`config.mk`:
```
export PLATFORM = asap7
export DESIGN_NAME = chacha_decrypter
export DESIGN_NICKNAME = d
export VERILOG_FILES = /design/src/rtl/chacha_pkg.sv /design/src/rtl/chacha_ks_word.sv /design/src/rtl/chacha_decrypter.sv
export SDC_FILE = /design/constraint.sdc
export NUM_CORES = 1
export LEC_CHECK = 0
export ABC_AREA = 1
export BUFFER_PORTS_ARGS = -buffer_cell BUFx4_ASAP7_75t_R
export CAP_MARGIN = 30
export CORE_MARGIN = 1
export CORE_UTILIZATION = 57
export CORNER = BC
export DETAILED_ROUTE_END_ITERATION = 8
export GPL_ROUTABILITY_DRIVEN = 0
export PLACE_DENSITY_LB_ADDON = 0.25
export SYNTH_ARGS = -nofsm -noshare
export SYNTH_HDL_FRONTEND = slang
export SYNTH_HIERARCHICAL = 1
export SYNTH_MINIMUM_KEEP_SIZE = 0
export SYNTH_SLANG_ARGS = --single-unit
export TNS_END_PERCENT = 5
```
`constraint.sdc`:
```
# times in ps, capacitances in fF
create_clock -name clk -period 210 [get_ports clk]
set_clock_uncertainty 15 [all_clocks]
set_input_delay 42 -clock clk [delete_from_list [all_inputs] [get_ports clk]]
set_output_delay 42 -clock clk [all_outputs]
set_load 0.5 [all_outputs]
```
`src/rtl/chacha_pkg.sv`:
```
// Shared definitions for the small-scale ChaCha link: constant, S-box, FSM states
// and a reference keystream-word function.
package chacha_pkg;

  localparam logic [3:0] CHACHA_CONST = 4'hB;

  // Entry i lives in bits [4i+3:4i]: S = 0,A,D,7,E,4,3,9,5,F,8,2,B,1,6,C
  localparam logic [63:0] SBOX_TABLE = 64'hC61B_28F5_934E_7DA0;

  typedef enum logic [1:0] {
    IDLE   = 2'd0,
    GEN    = 2'd1,
    STREAM = 2'd2,
    DONE   = 2'd3
  } state_t;

  function automatic logic [3:0] sbox(input logic [3:0] x);
    return SBOX_TABLE[{x, 2'b00} +: 4];
  endfunction

  // r[i][b] is bit b of box i counted MSB-first, so it maps to vector bit 3-b.
  function automatic logic [15:0] ks_word(input logic [7:0] k, input logic [1:0] n,
                                          input logic [1:0] c, input logic [3:0] cst);
    logic [3:0]  r [4];
    logic [3:0]  sel;
    logic [3:0]  cn;
    logic [15:0] w;
    cn  = {c, n};
    w   = '0;
    sel = '0;
    for (int i = 0; i < 4; i++) begin
      r[i] = sbox({cst[3-i], k[7-2*i], k[6-2*i], cn[3-i]});
    end
    for (int j = 0; j < 4; j++) begin
      for (int i = 0; i < 4; i++) begin
        sel[3-i] = r[i][3-((i+j)%4)];
      end
      w[15-4*j -: 4] = sbox(sel);
    end
    return w;
  endfunction

endpackage

```
`src/rtl/chacha_ks_word.sv`:
```
// Combinational keystream word: two rounds of four S-box lookups over key, nonce
// and block counter. Shared with the encrypter side.
module chacha_ks_word
  import chacha_pkg::*;
#(
  parameter logic [3:0] CONST = CHACHA_CONST
) (
  input  logic [7:0]  i_key,
  input  logic [1:0]  i_nonce,
  input  logic [1:0]  i_ctr,
  output logic [15:0] o_word
);

  logic [3:0] w_cn;
  logic [3:0] w_r1  [4];
  logic [3:0] w_sel [4];

  assign w_cn = {i_ctr, i_nonce};

  for (genvar gi = 0; gi < 4; gi++) begin : g_round1
    assign w_r1[gi] = sbox({CONST[3-gi], i_key[7-2*gi], i_key[6-2*gi], w_cn[3-gi]});
  end

  // Output j takes bit (i+j)%4 of box i, box 0 supplying the MSB.
  for (genvar gj = 0; gj < 4; gj++) begin : g_round2
    for (genvar gi = 0; gi < 4; gi++) begin : g_tap
      assign w_sel[gj][3-gi] = w_r1[gi][3-((gi+gj)%4)];
    end
    assign o_word[15-4*gj -: 4] = sbox(w_sel[gj]);
  end

endmodule

```
`src/rtl/chacha_decrypter.sv`:
```
// Serial ChaCha-lite receiver: ciphertext bits in, plaintext nibbles out, NUM_BLOCKS
// blocks per start. Define CHACHA_DEC_PROTO_ERR_EN to add the sticky err output.
module chacha_decrypter
  import chacha_pkg::*;
#(
  parameter int         NUM_BLOCKS = 4,
  parameter logic [3:0] CONST      = CHACHA_CONST
) (
  input  logic       clk,
  input  logic       reset,
  input  logic       start,
  input  logic [7:0] key,
  input  logic [1:0] nonce,
  input  logic [1:0] init_ctr,
  input  logic       ct_valid,
  input  logic       ct_bit,
  output logic       ct_ready,
  output logic       pt_valid,
  output logic [3:0] pt_nibble,
  input  logic       pt_ready,
  output logic       busy,
  output logic       done
`ifdef CHACHA_DEC_PROTO_ERR_EN
  ,
  output logic       err
`endif
);

  state_t      r_state;
  state_t      w_state_next;
  logic [7:0]  r_key;
  logic [1:0]  r_nonce;
  logic [1:0]  r_ctr;
  logic [7:0]  r_blk_left;
  logic [15:0] r_ks;
  logic [3:0]  r_bit_idx;
  logic [2:0]  r_shift;
  logic [3:0]  r_pt_nibble;
  logic        r_pt_valid;
  logic        r_done;

  logic [15:0] w_ks_word;
  logic        w_ct_ready;
  logic        w_launch;
  logic        w_gen;
  logic        w_finish;
  logic        w_accept;
  logic        w_pt_bit;
  logic        w_nibble_end;
  logic        w_block_end;

  chacha_ks_word #(.CONST(CONST)) u_ks_word (
    .i_key   (r_key),
    .i_nonce (r_nonce),
    .i_ctr   (r_ctr),
    .o_word  (w_ks_word)
  );

  always_ff @(posedge clk or posedge reset) begin
    if (reset) r_state <= IDLE;
    else       r_state <= w_state_next;
  end

  always_comb begin
    w_state_next = r_state;
    w_ct_ready   = 1'b0;
    w_launch     = 1'b0;
    w_gen        = 1'b0;
    w_finish     = 1'b0;
    case (r_state)
      IDLE: begin
        if (start) begin
          w_launch     = 1'b1;
          w_state_next = GEN;
        end
      end
      GEN: begin
        w_gen        = 1'b1;
        w_state_next = STREAM;
      end
      STREAM: begin
        // Stall input while a finished nibble is still waiting downstream.
        w_ct_ready = !(r_pt_valid && !pt_ready);
        if (w_ct_ready && ct_valid && (r_bit_idx == 4'd0)) begin
          w_state_next = (r_blk_left == 8'd1) ? DONE : GEN;
        end
      end
      DONE: begin
        if (!r_pt_valid || pt_ready) begin
          w_finish     = 1'b1;
          w_state_next = IDLE;
        end
      end
      default: w_state_next = IDLE;
    endcase
  end

  assign w_accept     = w_ct_ready && ct_valid;
  assign w_pt_bit     = ct_bit ^ r_ks[r_bit_idx];
  assign w_nibble_end = w_accept && (r_bit_idx[1:0] == 2'd0);
  assign w_block_end  = w_accept && (r_bit_idx == 4'd0);

  always_ff @(posedge clk or posedge reset) begin
    if (reset) begin
      r_key       <= '0;
      r_nonce     <= '0;
      r_ctr       <= '0;
      r_blk_left  <= '0;
      r_ks        <= '0;
      r_bit_idx   <= '0;
      r_shift     <= '0;
      r_pt_nibble <= '0;
      r_pt_valid  <= 1'b0;
      r_done      <= 1'b0;
    end else begin
      r_done <= w_finish;
      if (w_launch) begin
        r_key      <= key;
        r_nonce    <= nonce;
        r_ctr      <= init_ctr;
        r_blk_left <= 8'(NUM_BLOCKS);
      end
      if (w_gen) begin
        r_ks      <= w_ks_word;
        r_bit_idx <= 4'd15;
      end
      if (w_accept) begin
        r_shift   <= {r_shift[1:0], w_pt_bit};
        r_bit_idx <= r_bit_idx - 4'd1;
      end
      if (w_block_end) begin
        r_ctr      <= r_ctr + 2'd1;
        r_blk_left <= r_blk_left - 8'd1;
      end
      // A new nibble wins over the handshake that retires the previous one.
      if (w_nibble_end) begin
        r_pt_nibble <= {r_shift, w_pt_bit};
        r_pt_valid  <= 1'b1;
      end else if (pt_ready) begin
        r_pt_valid <= 1'b0;
      end
    end
  end

  assign ct_ready  = w_ct_ready;
  assign pt_valid  = r_pt_valid;
  assign pt_nibble = r_pt_nibble;
  assign busy      = (r_state != IDLE);
  assign done      = r_done;

`ifdef CHACHA_DEC_PROTO_ERR_EN
  logic r_err;

  always_ff @(posedge clk or posedge reset) begin
    if (reset) begin
      r_err <= 1'b0;
    end else if ((ct_valid && ((r_state == IDLE) || (r_state == DONE))) ||
                 (start && (r_state != IDLE))) begin
      r_err <= 1'b1;
    end
  end

  assign err = r_err;
`endif

endmodule

```
* Word level (Yosys, flattened, before mapping)
Index checks and enable logic that the tools add are counted.
** Storage, ports and cells
- Output and inout port bits :: 8
- Flip-flop bits (word level) :: 51
** Operators by class
- Order comparisons :: 1
- Mux-type cells :: 21
- Equal/unequal tests :: 7
- Shift-type cells :: 8
- $add $sub $neg :: 3
- Bitwise gates (word level) :: 1
- Reductions and logical operators :: 18
** Operators with widths (count)
- $shiftx 64x7->4 const A :: 7
- $shiftx 64x6->4 const A :: 1
- $mux 8 :: 2
- $mux 2 :: 6
- $mux 1 :: 9
- $eq 8x1->1 const B :: 1
- $mux 4 :: 2
- $pmux 2 s4 :: 1
- $reduce_bool 2->1 :: 4
- $sub 8x1->8 const B :: 1
- $logic_and 1x1->1 :: 6
- $ne 2x2->1 const B :: 3
- $lt 4x5->1 const B :: 1
- $bmux 1 s4 :: 1
- $eq 2x2->1 const B :: 2
- $logic_not 2->1 :: 2
- $logic_not 4->1 :: 1
- $sub 4x1->4 const B :: 1
- $logic_not 1->1 :: 3
- $reduce_and 3->1 :: 1
- $add 2x1->2 const B :: 1
- $eq 2x1->1 const B :: 1
- $logic_or 1x1->1 :: 1
- $xor 1x1->1 :: 1

* Logic depth before layout (Yosys ltp)
- Depth in word-level cells :: 7
- Depth in mapped cells :: 10
- Mapped depth without buffers :: 9

* Hierarchy
The synthesis kept the hierarchy.
** Modules (own cells, without submodules)
- chacha_decrypter :: instances 1, area an instance 41.509 um2, cells an instance 305, sequential area each 19.333 um2
- chacha_ks_word :: instances 1, area an instance 9.462 um2, cells an instance 82, sequential area each 0.000 um2

* Least setup slack after synthesis
OpenSTA, ideal clock, no wires.
- Path kind :: register -> register
- Start :: reg r_bit_idx[1]
- End :: reg r_pt_nibble[0] (netlist: pt_nibble[0])
- Data arrival time :: 164.1 ps
- Library setup time :: 15.3 ps
- Slack :: 15.7 ps
- Period minus slack after synthesis :: 194.3 ps
- Data required time :: 179.7 ps
- Cell stages (with the launch flop) :: 10
- Buffers on the path :: 1
- Cell sequence :: DFFASRHQNx1 > BUFx6f > INVx1 > NOR2x1 > AOI21x1 > NAND3x1 > AOI21x1 > OAI21x1 > NAND2x1 > AOI21x1
** Between the ends
- Word-level cells in the longest chain between the ends :: 3
- Elaborated cells between the ends (all ways) :: 5
** Ends and longest elaborated chain
- from (decl) :: RTL line chacha_decrypter.sv:36 : logic [3:0] r_bit_idx;
- from (signal assigned) :: RTL line chacha_decrypter.sv:129 : r_bit_idx <= r_bit_idx - 4'd1;
- $bmux 1 s4 :: RTL line chacha_decrypter.sv:99 : assign w_pt_bit = ct_bit ^ r_ks[r_bit_idx];
- $mux 1 (implied by the code) :: RTL line chacha_decrypter.sv:99
- $xor 1x1->1 :: RTL line chacha_decrypter.sv:99
- to (signal assigned) :: RTL line chacha_decrypter.sv:137 : r_pt_nibble <= {r_shift, w_pt_bit};
- to (decl) :: RTL line chacha_decrypter.sv:38 : logic [3:0] r_pt_nibble;
Parallel ways exist; a longest one is shown, timed or not. The select of a mux whose other input is x is not followed.
A chain may end at the register's enable or synchronous reset.

* Worst setup path after layout
- Start :: reg r_pt_valid (netlist: pt_valid)
- End :: out ct_ready
** Between the ends
- Word-level cells in the longest chain between the ends :: 3
** Ends and longest elaborated chain
- from (decl) :: RTL line chacha_decrypter.sv:39 : logic r_pt_valid;
- from (signal assigned) :: RTL line chacha_decrypter.sv:113 : r_pt_valid <= 1'b0;
- from (signal assigned) :: RTL line chacha_decrypter.sv:138 : r_pt_valid <= 1'b1;
- from (signal assigned) :: RTL line chacha_decrypter.sv:140 : r_pt_valid <= 1'b0;
- $logic_and 1x1->1 :: RTL line chacha_decrypter.sv:83 : w_ct_ready = !(r_pt_valid && !pt_ready);
- $logic_not 1->1 :: RTL line chacha_decrypter.sv:83
- $mux 1 :: RTL line chacha_decrypter.sv:70 : case (r_state)
- to (decl) :: RTL line chacha_decrypter.sv:17 : output logic ct_ready,
Every way passes these cells.

==> impl_metrics.csv <==
group,metric,value,unit
outcome,status,"finished, final reports clean",
pwr,power_leakage,32.46,nW
floorplan,fp-row-count,34,
detailed_routing,drtIter0Drc,76,
placement,port_buffers,25,
detailed_routing,wire_per_inst,1.344,µm
synthesis,synthXorXnorAreaFrac,0.08038,
placement,placed_cells,535,
global_route,grt_pass1_vias,3144,
detailed_routing,top_layer,"M5",
worst_setup_path,r2r_setup_slack,6,ps
worst_setup_path,rr_worst_depth,7,
synthesis,synthSimpleGateAreaFrac,0.2363,
synthesis,yosys.area.top_type,"DFFASRHQNx1",
final_layout,fill_cells,490,
detailed_routing,dr.pass1.iters,3,
synthesis,synth_seq_cells,51,
sta,timing.hold.ws,3.664,ps
floorplan,ioPinCount,26,
clock_network,cts_max_path_buffers,2,
synthesis,synthAdderAreaFrac,0,
worst_setup_path,critPathSlowestCell,"DFFASRHQNx1",
worst_setup_path,slowest_delay,50,ps
detailed_routing,routed-wl-m4,54,µm
worst_setup_path,required,153,ps
sta,fmax,4775,MHz
final_layout,layout-drive-gt1-share,0.2336,
final_layout,area_growth,17.85,%
synthesis,synth_seq_area_share,0.3793,
synthesis,synth_compound_area_frac,0.2160,
global_route,globalRouteTotalUtil,0.07382,
global_route,gr-total-overflow,0,
synthesis,async_reset_ff_frac,1.000,
worst_setup_path,r2r-start,"r_ctr[0]",
final_layout,seq_area,19.33,µm²
synthesis,netlist_area,50.97,µm²
sta,hold_viol,0,
placement,hpwlAfterDp,598.2,µm
pwr,total_power,0.002823,W
floorplan,initial_core_util,0.5909,
sta,worst_pin_slew,70.52,ps
worst_setup_path,r2r_end,"r_ks[3]",
sta,grt_setup_unrepaired,"yes",
clock_network,cts_tree,"built",
synthesis,yosysWarnings,33,
floorplan,core_area,86.26,µm²
synthesis,synth.avg_cell_area,0.1317,µm²
final_layout,multi_input_area,27.21,µm²
synthesis,synth_top_area_frac,0.3793,
floorplan,dieHeight,11.46,µm
synthesis,synth_comb_area_leader,"simple AND/OR/NAND/NOR gates",
global_route,grt_max_degree,52,
detailed_routing,drcViolationCount,0,
synthesis,netlist_top_cells_area,"DFFASRHQNx1 38%, NOR2x1 9.3%, AOI21x1 8.5%, AO21x1 7.2%, NAND2x1 6.4%",
sta,finalSetupTns,0,ps
global_route,grt_pass1_wl,1337,µm
final_layout,antennaDiodeCount,0,
clock_network,cts_buffers,5,
worst_setup_path,arrival,152,ps
final_layout,final_util,0.6964,
clock_network,clk_pin_slew_worst_paths,38,ps
synthesis,synth_commonest_cells,"59 x INVx1, 54 x NOR2x1, 51 x DFFASRHQNx1",
clock_network,cts_root_buffer,"BUFx2",
run,maxCapViolations,0,
clock_network,cts-htree-levels,2,
floorplan,die_w,11.46,µm
worst_setup_path,worstSetupPathType,"register to primary output",
worst_setup_path,crit_fanout,3,
synthesis,synth.most_common_cell,"INVx1",
pwr,vdd_drop_max,11.03,mV
synthesis,synthFlopType,"DFFASRHQNx1",
sta,final.period_utilization,0.9973,
worst_setup_path,endpoint_kind,"primary output",
detailed_routing,drt-total-wl,747,µm
detailed_routing,wl_m2,274,µm
detailed_routing,antenna_left,0,
sta,min_period,209.4,ps
synthesis,ys_types,32,
detailed_routing,vias_per_cell,5.811,
detailed_routing,wl_m3,401,µm
worst_setup_path,cp_cell_sequence,"INVx3 -> NAND2x2 -> AND3x4 -> BUFx4",
sta,finalSetupViolations,0,
sta,slew_headroom,0.7796,
final_layout,fin_nets,505,
floorplan,die_area,131.2,µm²
worst_setup_path,start_kind,"register",
clock_network,clk_latency,44,ps
clock_network,clock-sinks,51,
worst_hold_path,hp-class,"primary input to async pin",
detailed_routing,vias,3231,
final_layout,stdcell_count,556,
sta,maxSlewViolCount,0,
pwr,powerDensity,46990,nW/µm²
synthesis,synth_cells,387,
worst max-delay path: cells and delay by family (launching register included):
kind / cells / cell delay (ps)
and+or+nand+nor: 2 / 31
DFF: 1 / 50
buffers and inverters: 2 / 26
stage by stage:
stage          cell area (µm²)  setup slack [ps]
6_report                 60.07            0.5625
3_3_place_gp             58.07             4.686
5_1_grt                  60.07            -3.966
2_1_floorplan            53.16             15.66
3_5_place_dp             58.07             1.367
4_1_cts                  59.81            0.2316
metal layers:
| layer | GRT usage | vias up |
|---|---|---|
| M6 | 0 | 0 |
| M4 | 0.01593 | 16 |
| M3 | 0.1628 | 117 |
| M5 | 0.01803 | 0 |
| M7 | 0 | - |
| M2 | 0.1608 | 1746 |
| M1 | - | 1352 |
worst max-delay path by stage:
stage / start / end / slack (ps) / cells past startpoint
after floorplan: r_bit_idx[1] / pt_nibble[0] / 16 / 9
after global placement: pt_ready / r_blk_left[5] / 5 / 9
after detailed placement: pt_ready / r_blk_left[7] / 1 / 9
after CTS: pt_valid / ct_ready / 0.2 / 4
after global routing: pt_valid / ct_ready / -4 / 4
final: pt_valid / ct_ready / 0.6 / 4
kinds of logic after synthesis:
logic type / after synthesis
XOR/XNOR: 25
flip-flops: 51
AO/OA/AOI/OAI: 105
AND/OR/NAND/NOR: 127
buffers and inverters: 78
other: 1
layout make-up:
cell class	count	area share
clock inverter	1	0.001699
clock buffer	7	0.01383
tap	68	0.03301
timing repair buffer	56	0.08883
multi-input combinational	257	0.4529
sequential	51	0.3218
tie	51	0.03714
inverter	65	0.05073
state kept, by name, summed over array words and instances, names as in the netlist:
| name | count |
|---|---|
| done | 1 |
| pt_nibble | 4 |
| pt_valid | 1 |
| r_bit_idx | 4 |
| r_blk_left | 8 |
| r_ctr | 2 |
| r_key | 8 |
| r_ks | 16 |
| r_nonce | 2 |
| r_shift | 3 |
| r_state | 2 |
repair_timing:
item,in CTS,in global routing
pin swaps,1,0
hold endpoints to repair,11,0
endpoints found under the setup margin,1,7
hold buffers,11,0
resized for setup,0,3
setup buffers,0,2
power breakdown:
part           switching (W)  total [W]  internal (W)  leakage, nW
logic                0.00104    0.00193      0.000898         25.9
registers           0.000120   0.000667      0.000547         5.82
clock network       0.000119   0.000221      0.000102        0.756
cell usage in the layout (no fill, tap or decap), types with 16 or more instances in the layout:
cell type    instances
INVx1               58
NOR2x1              53
DFFASRHQNx1         51
TIEHIx1             51
AO21x1              42
AOI21x1             37
NAND2x1             37
BUFx4               25
OAI21x1             21
BUFx2               16
BUFx3               16
Note: power is estimated with default switching activity, not from simulation.
